--- config.mk ---
export PLATFORM = ihp-sg13g2
export DESIGN_NAME = cb_config_xbar_flat
export DESIGN_NICKNAME = d
export VERILOG_FILES = /design/src/rtl/cb_config_xbar_if.sv /design/src/rtl/cb_config_xbar.sv /design/src/flat_wrapper.sv
export SDC_FILE = /design/constraint.sdc
export NUM_CORES = 1
export LEC_CHECK = 0
export BUFFER_PORTS_ARGS = -buffer_cell sg13g2_buf_2
export CELL_PAD_IN_SITES_DETAIL_PLACEMENT = 1
export CELL_PAD_IN_SITES_GLOBAL_PLACEMENT = 2
export CORE_MARGIN = 25
export CORE_UTILIZATION = 31
export DETAILED_ROUTE_END_ITERATION = 8
export PLACE_DENSITY = 0.6
export SETUP_SLACK_MARGIN = 0.3
export SLEW_MARGIN = 40
export SYNTH_ARGS = -nofsm -noshare
export SYNTH_HDL_FRONTEND = slang
export SYNTH_SLANG_ARGS = --single-unit
--- constraint.sdc ---
create_clock -name clb_clk -period 1.05 [get_ports clb_clk]
set_input_delay 0.0525 -clock clb_clk [delete_from_list [all_inputs] [get_ports clb_clk]]
set_output_delay 0.0525 -clock clb_clk [all_outputs]
set_load 0.02 [all_outputs]
--- src/rtl/cb_config_xbar_if.sv ---
// Track-side bundle of the connection block: scan port plus the four input and output buses.
// The block drives prog_out and out1..out4; the routing channel drives everything else.
interface cb_config_xbar_if;
  logic       prog_en;
  logic       prog_in;
  logic       prog_out;
  logic [3:0] in1;
  logic [3:0] in2;
  logic [3:0] in3;
  logic [3:0] in4;
  logic [3:0] out1;
  logic [3:0] out2;
  logic [3:0] out3;
  logic [3:0] out4;

  modport master (
    output prog_en, prog_in, in1, in2, in3, in4,
    input  prog_out, out1, out2, out3, out4
  );

  modport slave (
    input  prog_en, prog_in, in1, in2, in3, in4,
    output prog_out, out1, out2, out3, out4
  );
endinterface

--- src/rtl/cb_config_xbar.sv ---
// Serially programmed 16x16 connection block: each output bit picks any of 16 track bits,
// routed combinationally or through a per-port output register, under a 69-bit scan config.
module cb_config_xbar (
  input  logic              clb_clk,
  input  logic              rst,
  cb_config_xbar_if.slave   bus
);
  localparam int CFG_LEN = 69;

  logic [CFG_LEN-1:0] cfg_q, cfg_d;
  logic [15:0]        oreg_q;
  logic [15:0]        src;
  logic [15:0]        mux_d;
  logic [15:0]        out_d;
  logic               gate;

  assign src = {bus.in4, bus.in3, bus.in2, bus.in1};

  // New bits enter at the top so the first bit of a stream settles in cfg[0].
  always_comb begin
    cfg_d = cfg_q;
    if (bus.prog_en) cfg_d = {bus.prog_in, cfg_q[CFG_LEN-1:1]};
  end

  always_comb begin
    mux_d = '0;
    for (int k = 0; k < 16; k++) mux_d[k] = src[cfg_q[4*k +: 4]];
  end

  always_ff @(posedge clb_clk) begin
    if (rst) begin
      cfg_q  <= '0;
      oreg_q <= '0;
    end else begin
      cfg_q  <= cfg_d;
      oreg_q <= mux_d;
    end
  end

  // Tracks are held low while a config is being shifted or the block is disabled.
  assign gate = rst | bus.prog_en | ~cfg_q[68];

  always_comb begin
    out_d = '0;
    for (int k = 0; k < 16; k++) begin
      if (!gate) out_d[k] = cfg_q[64 + k/4] ? oreg_q[k] : mux_d[k];
    end
  end

  assign bus.out1     = out_d[3:0];
  assign bus.out2     = out_d[7:4];
  assign bus.out3     = out_d[11:8];
  assign bus.out4     = out_d[15:12];
  assign bus.prog_out = cfg_q[0];
endmodule

--- src/flat_wrapper.sv ---
// flat-port wrapper written by rule: the top's interface ports become plain ports
module cb_config_xbar_flat 
  (clb_clk, rst, bus_prog_en, bus_prog_in, bus_in1, bus_in2, bus_in3, bus_in4, bus_prog_out, bus_out1, bus_out2, bus_out3, bus_out4);
  cb_config_xbar_if bus_i ();
  input  logic clb_clk;
  input  logic rst;
  input wire logic [$bits(bus_i.prog_en)-1:0] bus_prog_en;
  input wire logic [$bits(bus_i.prog_in)-1:0] bus_prog_in;
  input wire logic [$bits(bus_i.in1)-1:0] bus_in1;
  input wire logic [$bits(bus_i.in2)-1:0] bus_in2;
  input wire logic [$bits(bus_i.in3)-1:0] bus_in3;
  input wire logic [$bits(bus_i.in4)-1:0] bus_in4;
  output wire logic [$bits(bus_i.prog_out)-1:0] bus_prog_out;
  output wire logic [$bits(bus_i.out1)-1:0] bus_out1;
  output wire logic [$bits(bus_i.out2)-1:0] bus_out2;
  output wire logic [$bits(bus_i.out3)-1:0] bus_out3;
  output wire logic [$bits(bus_i.out4)-1:0] bus_out4;
  assign bus_i.prog_en = bus_prog_en;
  assign bus_i.prog_in = bus_prog_in;
  assign bus_i.in1 = bus_in1;
  assign bus_i.in2 = bus_in2;
  assign bus_i.in3 = bus_in3;
  assign bus_i.in4 = bus_in4;
  assign bus_prog_out = bus_i.prog_out;
  assign bus_out1 = bus_i.out1;
  assign bus_out2 = bus_i.out2;
  assign bus_out3 = bus_i.out3;
  assign bus_out4 = bus_i.out4;
  cb_config_xbar u_core (.clb_clk(clb_clk), .rst(rst), .bus(bus_i));
endmodule
# Word-level counts from Yosys, hierarchy flattened
# Cells that the tools add are included.
dict set report totals {
  ff_bits 85
  in_bits 20
  output_inout_bits 17
  wordCells 85
}
dict set report op_classes {
  order_cmp 16
  n_mux 64
  bitwise 3
}
# op n
set ops {}
lappend ops {{< comparator 4 x 5 -> 1 bit, second input constant} 16}
lappend ops {{binary-select mux 1 bit (select 4 bit)} 16}
lappend ops {{two-way mux 1 bit} 48}
lappend ops {{OR 1 bit} 2}
lappend ops {{NOT 1 bit} 1}

# Logic depth before layout (Yosys ltp)
# Gate-level depths: netlist of the first run.
dict set report logic_depth {
  depth_word 4
  depth_mapped 6
}

# Worst setup path after synthesis of the first run
# No wires, ideal clock.
dict set report synth_timing {
  kind {flip-flop to output port}
  startpoint {register u_core.cfg_q[2]}
  endpoint {output port bus_out1[0]}
  t_arrival_ns 0.834
  setup_slack_ns 0.164
  path_stages_with_launch 6
  n_path_buf 1
  cell_sequence {dfrbpq_1 buf_8 mux4_1 mux4_1 nand2b_1 a21oi_1}
}
dict set report synth_between {
  elab_chain_len 4
}
# element line
set synth_rtl {}
lappend synth_rtl {{from (decl)} cb_config_xbar.sv:10} ;# logic [CFG_LEN-1:0] cfg_q, cfg_d;
lappend synth_rtl {{from (signal assigned)} cb_config_xbar.sv:35} ;# cfg_q <= cfg_d;
lappend synth_rtl {{binary-select mux 1 bit (select 4 bit)} cb_config_xbar.sv:27} ;# for (int k = 0; k < 16; k++) mux_d[k] = src[cfg_q[4*k +: 4]];
lappend synth_rtl {{two-way mux 1 bit (implied by the code)} cb_config_xbar.sv:27}
lappend synth_rtl {{two-way mux 1 bit (2 in a row)} cb_config_xbar.sv:46} ;# if (!gate) out_d[k] = cfg_q[64 + k/4] ? oreg_q[k] : mux_d[k];
lappend synth_rtl {{to (decl)} flat_wrapper.sv:14} ;# output wire logic [$bits(bus_i.out1)-1:0] bus_out1;
# Every way passes these cells. The select of a mux whose other input is x is not followed.

# Final worst setup path of the first run
dict set report layout_timing {
  startpoint {register u_core.cfg_q[18]}
  endpoint {output port bus_out2[0]}
}
dict set report layout_between {
  elab_chain_len 4
}
# element line
set layout_rtl {}
lappend layout_rtl {{binary-select mux 1 bit (select 4 bit)} cb_config_xbar.sv:27}
lappend layout_rtl {{two-way mux 1 bit (implied by the code)} cb_config_xbar.sv:27}
lappend layout_rtl {{two-way mux 1 bit (2 in a row)} cb_config_xbar.sv:46}
lappend layout_rtl {{to (decl)} flat_wrapper.sv:15} ;# output wire logic [$bits(bus_i.out2)-1:0] bus_out2;
# Every way passes these cells. The select of a mux whose other input is x is not followed.

==> impl_summary.log, run 1 <==
INFO  metric run_status = complete, but fails checks
INFO  metric failed_checks = max-fanout violations, negative setup slack
INFO  metric vias_per_cell = 6.05
INFO  metric endpoint = bus_out2[0]
INFO  metric detailedRoute.firstPassIterationCount = 4
INFO  metric power.leakage = around 1500 nW
INFO  metric synth-seq-area-share = a little over a third
INFO  metric totalNegativeSetupSlack = -3830 ps
INFO  metric initial_utilization = 31.6%
INFO  metric first_global_vias = 4686
INFO  metric totalWireLength = about 22000 um
INFO  metric preCtsSetupSlack = -56.3 ps
INFO  metric final.setup_skew = 3.75 ps
INFO  metric cells_traversed_along_the_worst_timing_path = mux4_1 > mux4_1 > nand2b_1 > a21oi_2 > buf_8
INFO  metric max_slew_margin_vs_limit = 92.8%
INFO  metric synth_area = about 11000 um^2
INFO  metric rsz0062_at_grt = true
INFO  metric share_comb_of_total_power = 7.5%
INFO  metric floorplan.io_pins = 37
INFO  metric synthesis.area_per_instance = 21.4 um^2
INFO  metric critical_path_arrival = 1270 ps
INFO  metric regToRegStartpoint = u_core.cfg_q[42]
INFO  metric crit_start = u_core.cfg_q[18]
INFO  metric p_int = 7.05 mW
INFO  metric synth_compound_gate_area_share = 7.21%
INFO  metric chipWidth = approximately 240 um
INFO  metric power_switching = 1.46 mW
INFO  metric power.density = 652 nW/um^2
INFO  metric endpoint_kind = primary output
INFO  metric worst_hold_path_type = input pin to register
INFO  metric setup_ws = -269 ps
INFO  metric worst_path_maximum_fanout = 5
INFO  metric antenna-diode-count = 0
INFO  metric place.gp.congestion = 0.502
INFO  metric worst_r2r_path_depth = 5
INFO  metric synth.mux.area_fraction = 26.6%
INFO  metric pins_over_their_fanout_limit = 1
INFO  metric dp.final_hpwl = approximately 17000 um
INFO  metric area_delta_synth_final = 14.1%
INFO  metric pwr-share-clk = 40.5%
INFO  metric drive_above_1_share = between 20% and 30%
INFO  metric vias = 4308
INFO  metric dominant_combinational_cell_family_by_area_after_synthesis = multiplexers
INFO  metric synthSimpleGateAreaFrac = 13.9%
INFO  metric rrSetupSlack = -30 ps
INFO  metric yosysWarnings = 1
INFO  metric critPathRequiredTime = 1000 ps
INFO  metric grt_antenna_before_repair = 0
INFO  metric cpMostUsedCell = sg13g2_mux4_1
INFO  metric final.period_utilization = 126%
INFO  metric grt_first_pass_wirelength = 34400 um
INFO  metric sequentialPowerShare = 52.0%
INFO  metric numPortBuffers = 36
INFO  metric number_of_fillers_in_the_final_layout = roughly 2500
INFO  metric timing.hold.ws = 29.1 ps
INFO  metric mostFrequentLayoutCells = 85 x sg13g2_tiehi, 83 x sg13g2_nand2_1, 80 x sg13g2_mux4_1
INFO  metric post-route-util = 36.1%
INFO  metric worst_pin_slew = 180 ps
INFO  metric timing.critical_path.depth = 5
INFO  metric netlist-cell-type-count = 14
INFO  metric drtIter0Drc = 232
INFO  metric cts_max_level = 4
INFO  metric grt_residual_overflow = 0
INFO  metric path_buf_inv = 1
INFO  metric hold_violations = 0
INFO  metric numCtsBuffers = 17
INFO  metric clkLatencyLatePin = 300 ps
INFO  metric max_cap_viol_count = 0
INFO  metric ff_latch_count_synth = 85
INFO  metric critPathLaunchType = register
INFO  metric cts_sinks = 85
INFO  metric clock.fmax = approximately 0.76 GHz
INFO  metric drc = 0
INFO  metric tapCellCount = 0
INFO  metric finalSetupViolCount = 18
INFO  metric cpLargestDelayFamily = multiplexers
INFO  metric yosys.area_share.xor_xnor = 0%
INFO  metric crit_slowest_cell = sg13g2_dfrbpq_2
INFO  metric chipHeight = 242 um
INFO  metric power = about 8.5 mW
INFO  metric final-max-slew-violation-count = 0
INFO  metric timing.critical_path.slowest_cell_delay = between 200 and 300 ps
INFO  metric synth_cells = roughly 530
INFO  metric clkSlewWorstSetupHoldPaths = 30 ps
INFO  metric post-route-min-period = 1320 ps
INFO  metric peak_supply_drop = approximately 17 mV
INFO  metric detail_route.wl_per_cell = 31.5 um
INFO  metric total_grt_usage = around 5.2%
INFO  metric most_common_cell_after_layout_fill_and_taps_aside = sg13g2_tiehi
INFO  metric regToRegEndpoint = u_core.oreg_q[10]
INFO  metric grt_start_max_net_pins = 17
INFO  metric clock-root-buffer = sg13g2_buf_8
INFO  metric antenna_left = 0
INFO  metric ctsLongestPathBuffers = 2
INFO  metric crit_type = register to primary output
INFO  metric core_area = 36200 um^2
INFO  metric clock_tree_from_tritoncts = built
INFO  metric design.die.area = 58600 um^2
INFO  metric core.rowCount = 50
INFO  metric p_sw_share = around 17%
INFO  metric final_net_count = 723
layer usage:
metal,track usage (%),routed length (um),part of all wire (%)
Metal2,12.7,11900,53
Metal5,0,0,0
Metal4,0.0372,222,0.99
Metal3,8.59,10300,46
logic make-up (layout without fill, tap and decap cells):
logic type	count (synthesis)	after routing
AND/OR/NAND/NOR	187	187
buffers and inverters	96	190
AO/OA/AOI/OAI	85	85
flip-flops	85	85
multiplexers	80	80
other	1	85
timing repair:
action | CTS | global route
endpoints found under the setup margin | 32 | 33
hold buffers | 2 | 0
pin swaps | 1 | 2
gates resized for setup | 26 | 10
hold endpoints to repair | 2 | 0
setup buffers | 13 | 8
worst min path at each step:
| stage | from | end | slack (ps) | depth (start not counted) |
|---|---|---|---|---|
| 4_1_cts | bus_prog_en | u_core.cfg_q[68] | 10 | 3 |
| 6_report | bus_prog_en | u_core.cfg_q[68] | 30 | 3 |
| 2_1_floorplan | bus_prog_in | u_core.cfg_q[68] | 180 | 2 |
| 5_1_grt | bus_prog_en | u_core.cfg_q[68] | 20 | 3 |
| 3_5_place_dp | bus_prog_in | u_core.cfg_q[68] | 250 | 3 |
| 3_3_place_gp | bus_prog_in | u_core.cfg_q[68] | 250 | 3 |
metrics by stage:
step	instance area, um^2	instances
finish	13100	712
global route	13100	712
CTS	13000	704
detailed placement	11800	661
global placement	11800	660
floorplan	12100	618
power groups by stage:
stage | Clock [mW] | Sequential (mW) | Combinational, mW
floorplan | 0 | 4.46 | 0.536
CTS | 3.54 | 4.42 | 0.636
global placement | 0 | 4.46 | 0.608
global route | 3.66 | 4.42 | 0.698
detailed placement | 0 | 4.46 | 0.615
finish | 3.45 | 4.42 | 0.641
worst register-to-register path, delay by kind of cell (launching register included):
| family | cells | stage delay (ps) |
|---|---|---|
| DFF | 1 | 250 |
| and+or+nand+nor | 1 | 70 |
| muxes | 2 | 490 |
| buffers and inverters | 2 | 160 |
synth_stat cells:
master | instances | area (um^2)
sg13g2_mux4_1 | 80 | 3050
sg13g2_a21oi_2 | 10 | 145
sg13g2_buf_1 | 25 | 181
sg13g2_nor2_1 | 1 | 7.26
sg13g2_buf_8 | 40 | 943
sg13g2_dfrbpq_1 | 85 | 4160
sg13g2_nand2_1 | 84 | 610
sg13g2_nand2b_2 | 10 | 145
sg13g2_a21oi_1 | 75 | 680
sg13g2_nor2b_1 | 17 | 154
sg13g2_buf_2 | 20 | 181
sg13g2_nand2b_1 | 75 | 680
sg13g2_buf_16 | 11 | 499
sg13g2_tiehi | 1 | 7.26
state kept, by name (all words and copies together), names as in the netlist:
register       count
u_core.oreg_q     16
u_core.cfg_q      69
final cells by class:
cell class | count | area [um^2] | share of cell area [%]
multi-input cells | 352 | 5510 | 42.2
tie cells | 85 | 617 | 4.72
repair buffers | 162 | 1930 | 14.8
clock buffers | 17 | 749 | 5.74
clock inverters | 11 | 59.9 | 0.458
flip-flops and latches | 85 | 4190 | 32.1
(Power assumes the default switching activity.)
==> run 2, diff against run 1 <==
GPL_TIMING_DRIVEN = 0   (was unset)
SETUP_SLACK_MARGIN = unset   (was 0.3)
==> run 2 against run 1 <==
  * Global-route usage up 0.63 points
  * The run still ends with max-fanout violations, negative setup slack unresolved
  * Utilization up 2.1 points
  * Critical path type unchanged
  * Largest cell class unchanged
  * Flip-flop and latch count unchanged
==> impl_summary.log, run 2 (same netlist as run 1, synthesis figures left out) <==
INFO  metric clock-root-buffer = sg13g2_buf_8
INFO  metric initial_utilization = 31.6% (unchanged)
INFO  metric final.period_utilization = 125% (-0.37 points)
INFO  metric critPathLaunchType = register
INFO  metric multiInputGateArea = 5510 um^2 (about the same)
INFO  metric antenna_left = 0 (unchanged)
INFO  metric clkSlewWorstSetupHoldPaths = 30 ps (about the same)
INFO  metric drtIter0Drc = 224 (-3.4%)
INFO  metric final_net_count = 738 (+2.1%)
INFO  metric dp.final_hpwl = 19300 um (+14%)
INFO  metric max_slew_margin_vs_limit = 89.8% (-3.0 points)
INFO  metric grt_first_pass_wirelength = 37600 um (+9.3%)
INFO  metric first_global_vias = 4770 (+1.8%)
INFO  metric pins_over_their_fanout_limit = 1 (unchanged)
INFO  metric clkLatencyLatePin = 300 ps (about the same)
INFO  metric worst_pin_slew = 255 ps (+74.5 ps)
INFO  metric crit_start = u_core.cfg_q[18]
INFO  metric finalSetupViolCount = 17 (-1)
INFO  metric postPlaceCellArea = 12500 um^2 (+6.6%)
INFO  metric tapCellCount = 0 (unchanged)
INFO  metric drive_above_1_share = 19.8% (-0.84 points)
INFO  metric vias = 4326 (+0.42%)
INFO  metric detail_route.wl_per_cell = 34.4 um (+9.3%)
INFO  metric grt_start_max_net_pins = 17 (unchanged)
INFO  metric floorplan.io_pins = 37 (unchanged)
INFO  metric setup_ws = -265 ps (+3.89 ps)
INFO  metric crit_type = register to primary output
INFO  metric number_of_flip_flops_under_the_largest_register_name = 69 (unchanged)
INFO  metric core.rowCount = 50 (unchanged)
INFO  metric totalWireLength = 25000 um (+12%)
INFO  metric power.density = 622 nW/um^2 (-4.5%)
INFO  metric final-max-slew-violation-count = 0 (unchanged)
INFO  metric grt_antenna_before_repair = 0 (unchanged)
INFO  metric clock_tree_from_tritoncts = built
INFO  metric registers.top_by_ff_count = u_core.cfg_q
INFO  metric power = 8.60 mW (+1.0%)
INFO  metric vias_per_cell = 5.95 (-1.7%)
INFO  metric worst_path_maximum_fanout = 5 (unchanged)
INFO  metric cts_max_level = 4 (unchanged)
INFO  metric run_status = complete, but fails checks
INFO  metric max_cap_viol_count = 0 (unchanged)
INFO  metric power.leakage = 1450 nW (-1.6%)
INFO  metric rrSetupSlack = -10 ps (+20 ps)
INFO  metric ctsLongestPathBuffers = 2 (unchanged)
INFO  metric peak_supply_drop = 16.3 mV (-1.5%)
INFO  metric numPortBuffers = 18 (-50%)
INFO  metric antenna-diode-count = 0 (unchanged)
INFO  metric area_delta_synth_final = 20.8%
INFO  metric timing.hold.ws = 47.0 ps (+17.9 ps)
INFO  metric clock.fmax = 0.761 GHz (+0.30%)
INFO  metric worst_r2r_path_depth = 6 (+1)
INFO  metric drc = 0 (unchanged)
INFO  metric failed_checks = max-fanout violations, negative setup slack
INFO  metric core_area = 36200 um^2 (unchanged)
INFO  metric cts_sinks = 85 (unchanged)
INFO  metric layout_top_registers = u_core.cfg_q: 69 flops, u_core.oreg_q: 16 flops
INFO  metric preCtsSetupSlack = -269 ps (-212 ps)
INFO  metric chipWidth = 242 um (unchanged)
INFO  metric critical_path_arrival = 1260 ps (about the same)
INFO  metric endpoint_kind = primary output
INFO  metric detailedRoute.firstPassIterationCount = 4 (unchanged)
INFO  metric regToRegEndpoint = u_core.oreg_q[8]
INFO  metric number_of_fillers_in_the_final_layout = 2400 (-2.1%)
INFO  metric numCtsBuffers = 17 (unchanged)
INFO  metric design.die.area = 58600 um^2 (unchanged)
INFO  metric grt_residual_overflow = 0 (unchanged)
INFO  metric rsz0062_at_grt = true
INFO  metric place.gp.congestion = 0.496 (-1.3%)
INFO  metric regToRegStartpoint = u_core.cfg_q[34]
INFO  metric endpoint = bus_out2[0]
INFO  metric ff_latch_area = 4180 um^2 (-0.22%)
INFO  metric worst_hold_path_type = input pin to register
INFO  metric critPathRequiredTime = 1000 ps (about the same)
INFO  metric hold_violations = 0 (unchanged)
INFO  metric chipHeight = 242 um (unchanged)
INFO  metric final.setup_skew = 3.01 ps (-0.746 ps)
INFO  metric total_grt_usage = 5.86% (+0.63 points)
INFO  metric final_design_area_excluding_fillers = 13800 um^2 (+5.8%)
INFO  metric post-route-min-period = 1310 ps (-3.89 ps)
INFO  metric mostFrequentLayoutCells = 85 x sg13g2_buf_1, 85 x sg13g2_tiehi, 84 x sg13g2_nand2_1
-- run 2: worst min-delay path by stage --
stage / from / endpoint / slack (ps) / depth (start not counted)
6_report: bus_prog_en / u_core.cfg_q[68] / 50 / 5
5_1_grt: bus_prog_en / u_core.cfg_q[68] / 40 / 5
4_1_cts: bus_prog_en / u_core.cfg_q[68] / 10 / 5
3_5_place_dp: bus_prog_in / u_core.cfg_q[68] / 250 / 3
3_3_place_gp: bus_prog_in / u_core.cfg_q[68] / 250 / 3
2_1_floorplan: bus_prog_in / u_core.cfg_q[68] / 180 / 2
-- run 2: layer usage --
metal / routed length (um) / track usage (%) / up-vias
Metal1: - / - / 2310
Metal2: 13300 / 14.2 / 1956
Metal3: 11300 / 9.48 / 60
Metal4: 485 / 0.245 / 0
Metal5: 0 / 0 / -
-- run 2: repair_timing --
action	CTS	global route
setup endpoints to repair	16	17
gates resized for setup	22	17
pin swaps	16	0
endpoints found under the hold margin	1	0
hold buffers	1	0
setup buffers	21	6
-- run 2: report_power, final --
group          internal, mW  total, mW  switching [mW]
registers              4.42       4.42         0.00565
logic                 0.406      0.757           0.350
clock network          2.31       3.42            1.11
-- run 2: final cells by class --
class | instances | area share, %
flip-flops and latches | 85 | 30.2
multi-input cells | 352 | 39.8
clock buffers | 17 | 5.42
tie cells | 85 | 4.46
clock inverters | 11 | 0.433
repair buffers | 91 | 6.94
plain buffers | 86 | 12.7
-- run 2: worst max-delay path, cell delays in order (launching register included) --
cell	delay [ps]
sg13g2_dfrbpq_2	190
sg13g2_buf_8	80
sg13g2_mux4_1	210
sg13g2_mux4_1	250
sg13g2_nand2b_1	70
sg13g2_a21oi_2	70
sg13g2_buf_8	90
-- run 2: per-stage QoR --
step                      util, %  instances  TNS (ps)
after floorplan                 -        618         0
after global placement       33.8        636     -1010
after detailed placement     34.7        681     -5770
after CTS                    37.9        724     -4560
after global routing         38.2        727     -5310
final                        38.2        727     -3770
==> run 3, diff against run 2 <==
CELL_PAD_IN_SITES_GLOBAL_PLACEMENT = 1   (was 2)
CORE_MARGIN = 22   (was 25)
PLACE_DENSITY = 0.54   (was 0.6)
==> run 3 against run 2 <==
  * The flow still finishes with violations (max-fanout violations, negative setup slack)
  * Non-clock buffer count stayed put
  * Via count grew 1.9%
  * Final cell count stayed put
  * Worst hold slack worse by 1.8 ps
  * Worst setup slack got worse by 4.7 ps
  * Die area fell by 4.9%
  * Count of clock-buffer cells in the layout did not move
  * Clock skew rose by 14 ps
  * Combinational power about the same
  * Utilization decreased by 0.28 points
  * Largest cell class unchanged
  * Largest power group unchanged
  * Highest routed layer unchanged
==> impl_summary.log, run 3 (same netlist as run 1, synthesis figures left out) <==
INFO  metric run_status = complete, but fails checks
INFO  metric failed_checks = max-fanout violations, negative setup slack
INFO  metric number_of_flip_flops_under_the_largest_register_name = 69 (unchanged)
INFO  metric mostFrequentLayoutCells = 86 x sg13g2_buf_1, 85 x sg13g2_tiehi, 84 x sg13g2_nand2_1
INFO  metric p_int = 7.14 mW (about the same)
INFO  metric grt_first_pass_wirelength = 36600 um (-2.7%)
INFO  metric cpLargestDelayFamily = multiplexers
INFO  metric first_global_vias = 4696 (-1.6%)
INFO  metric endpoint = bus_out3[3]
INFO  metric final_net_count = 738 (unchanged)
INFO  metric final.setup_skew = 16.6 ps (+13.6 ps)
INFO  metric timing.critical_path.slowest_cell_delay = 260 ps (about the same)
INFO  metric design.die.area = 55800 um^2 (-4.9%)
INFO  metric cells_traversed_along_the_worst_timing_path = buf_8 > mux4_1 > mux4_1 > nand2b_2 > a21oi_2 > buf_8
INFO  metric initial_utilization = 31.5% (-0.079 points)
INFO  metric tapCellCount = 0 (unchanged)
INFO  metric final-max-slew-violation-count = 0 (unchanged)
INFO  metric post-place-cells = 681 (unchanged)
INFO  metric pins_over_their_fanout_limit = 1 (unchanged)
INFO  metric sequentialPowerShare = 51.4% (about the same)
INFO  metric regToRegEndpoint = u_core.oreg_q[10]
INFO  metric total_grt_usage = 6.07% (+0.21 points)
INFO  metric cts_max_level = 4 (unchanged)
INFO  metric ctsLongestPathBuffers = 2 (unchanged)
INFO  metric worst_hold_path_type = input pin to register
INFO  metric crit_type = register to primary output
INFO  metric totalWireLength = 24800 um (-1.1%)
INFO  metric registers.top_by_ff_count = u_core.cfg_q
INFO  metric p_sw_share = 17.1% (+0.090 points)
INFO  metric clkLatencyLatePin = 310 ps (about the same)
INFO  metric clock-root-buffer = sg13g2_buf_8
INFO  metric critPathRequiredTime = 1000 ps (about the same)
INFO  metric dp.final_hpwl = 18900 um (-1.8%)
INFO  metric clkSlewWorstSetupHoldPaths = 30 ps (about the same)
INFO  metric drive_above_1_share = 19.3% (-0.55 points)
INFO  metric numCtsBuffers = 17 (unchanged)
INFO  metric area_delta_synth_final = 20.2%
INFO  metric path_buf_inv = 2 (unchanged)
INFO  metric antenna_left = 0 (unchanged)
INFO  metric core.rowCount = 50 (unchanged)
INFO  metric endpoint_kind = primary output
INFO  metric post-route-min-period = 1320 ps (+4.74 ps)
INFO  metric power.leakage = 1460 nW (+0.51%)
INFO  metric antenna-diode-count = 0 (unchanged)
INFO  metric timing.critical_path.depth = 6 (unchanged)
INFO  metric grt_residual_overflow = 0 (unchanged)
INFO  metric vias = 4409 (+1.9%)
INFO  metric chipWidth = 236 um (-2.5%)
INFO  metric setup_ws = -270 ps (-4.74 ps)
INFO  metric most_common_cell_after_layout_fill_and_taps_aside = sg13g2_buf_1
INFO  metric instances_no_fill = 727 (unchanged)
INFO  metric chipHeight = 236 um (-2.5%)
INFO  metric clock_tree_from_tritoncts = built
INFO  metric detail_route.wl_per_cell = 34.0 um (-1.1%)
INFO  metric hold_violations = 0 (unchanged)
INFO  metric floorplan.io_pins = 37 (unchanged)
INFO  metric layout_top_registers = u_core.cfg_q: 69 flops, u_core.oreg_q: 16 flops
INFO  metric power = 8.61 mW (+0.10%)
INFO  metric peak_supply_drop = 22.6 mV (+39%)
INFO  metric worst_pin_slew = 244 ps (-10.9 ps)
INFO  metric regToRegStartpoint = u_core.cfg_q[42]
INFO  metric max_cap_viol_count = 0 (unchanged)
INFO  metric crit_slowest_cell = sg13g2_mux4_1
INFO  metric drtIter0Drc = 205 (-8.5%)
INFO  metric power.density = 626 nW/um^2 (+0.58%)
INFO  metric finalSetupViolCount = 18 (+1)
INFO  metric core_area = 36300 um^2 (+0.25%)
INFO  metric rsz0062_at_grt = true
INFO  metric cts_sinks = 85 (unchanged)
INFO  metric critPathLaunchType = register
INFO  metric preCtsSetupSlack = -225 ps (+43.5 ps)
INFO  metric vias_per_cell = 6.06 (+1.9%)
INFO  metric critical_path_arrival = 1270 ps (about the same)
INFO  metric post-route-util = 37.9% (-0.28 points)
INFO  metric max_slew_margin_vs_limit = 90.3% (+0.43 points)
INFO  metric final.period_utilization = 126% (+0.45 points)
INFO  metric grt_antenna_before_repair = 0 (unchanged)
INFO  metric drc = 0 (unchanged)
INFO  metric place.gp.congestion = 0.471 (-5.0%)
INFO  metric detailedRoute.firstPassIterationCount = 4 (unchanged)
INFO  metric rrSetupSlack = -20 ps (about the same)
INFO  metric worst_r2r_path_depth = 6 (unchanged)
INFO  metric share_comb_of_total_power = 8.8% (about the same)
INFO  metric numPortBuffers = 18 (unchanged)
INFO  metric clock.fmax = 0.758 GHz (-0.36%)
INFO  metric grt_start_max_net_pins = 17 (unchanged)
INFO  metric worst_path_maximum_fanout = 6 (+1)
INFO  metric pwr-share-clk = 39.9% (about the same)
INFO  metric power_switching = 1.48 mW (+0.63%)
INFO  metric crit_start = u_core.cfg_q[46]
## run 3: cell count changes in the layout (fill, tap and decap cells not counted)
cell,before,now
sg13g2_buf_8,57,56
sg13g2_a21oi_1,70,72
sg13g2_buf_2,22,23
sg13g2_dfrbpq_1,76,77
sg13g2_dfrbpq_2,9,8
sg13g2_buf_16,28,27
sg13g2_buf_1,85,86
sg13g2_a21oi_2,15,13
## run 3: worst min path at each step
stage                     start               end  slack [ps]  depth (start not counted)
finish              bus_prog_en  u_core.cfg_q[68]          50                          5
global route        bus_prog_en  u_core.cfg_q[68]          30                          5
CTS                 bus_prog_en  u_core.cfg_q[68]          20                          5
detailed placement  bus_prog_in  u_core.cfg_q[68]         270                          3
global placement    bus_prog_in  u_core.cfg_q[68]         260                          3
floorplan           bus_prog_in  u_core.cfg_q[68]         180                          2
## run 3: layout make-up
| type | instances | area [um^2] |
|---|---|---|
| buffer | 86 | 1750 |
| clock buffer | 17 | 749 |
| clock inverter | 11 | 59.9 |
| fill | 2410 | 22500 |
| multi-input combinational | 352 | 5500 |
| sequential | 85 | 4180 |
| tie | 85 | 617 |
| timing repair buffer | 91 | 907 |
## run 3: worst min-delay path, cell delays in order
cell and delay (ps):
sg13g2_buf_2 70, sg13g2_nor2b_2 40, sg13g2_buf_1 60, sg13g2_a21oi_1 50, sg13g2_nor2_1 30
## run 3: power by group through the flow
| stage | registers [mW] | logic, mW | clock network (mW) |
|---|---|---|---|
| floorplan | 4.46 | 0.534 | 0 |
| global placement | 4.46 | 0.671 | 0 |
| detailed placement | 4.46 | 0.725 | 0 |
| CTS | 4.42 | 0.746 | 3.52 |
| global route | 4.42 | 0.807 | 3.66 |
| finish | 4.42 | 0.755 | 3.43 |
## run 3: what timing repair did
action,CTS,global route
endpoints found under the hold margin,1,0
setup endpoints to repair,16,16
setup buffers,20,7
pin swaps,15,2
gates resized for setup,19,13
hold buffers,1,0
## run 3: per-layer routing
metal	wire length (um)	global-route usage (%)	part of all wire, %
Metal5	0	0	0
Metal4	405	0.151	1.6
Metal3	10800	9.31	43
Metal2	13600	15.5	55
## run 3: through the flow
stage	setup TNS, ps	hold WS (ps)	instance area (um^2)
after floorplan	0	177	12100
after global placement	-564	261	12200
after detailed placement	-5480	267	12500
after CTS	-4620	23.9	13700
after global routing	-5570	30.2	13800
final	-3970	45.2	13800
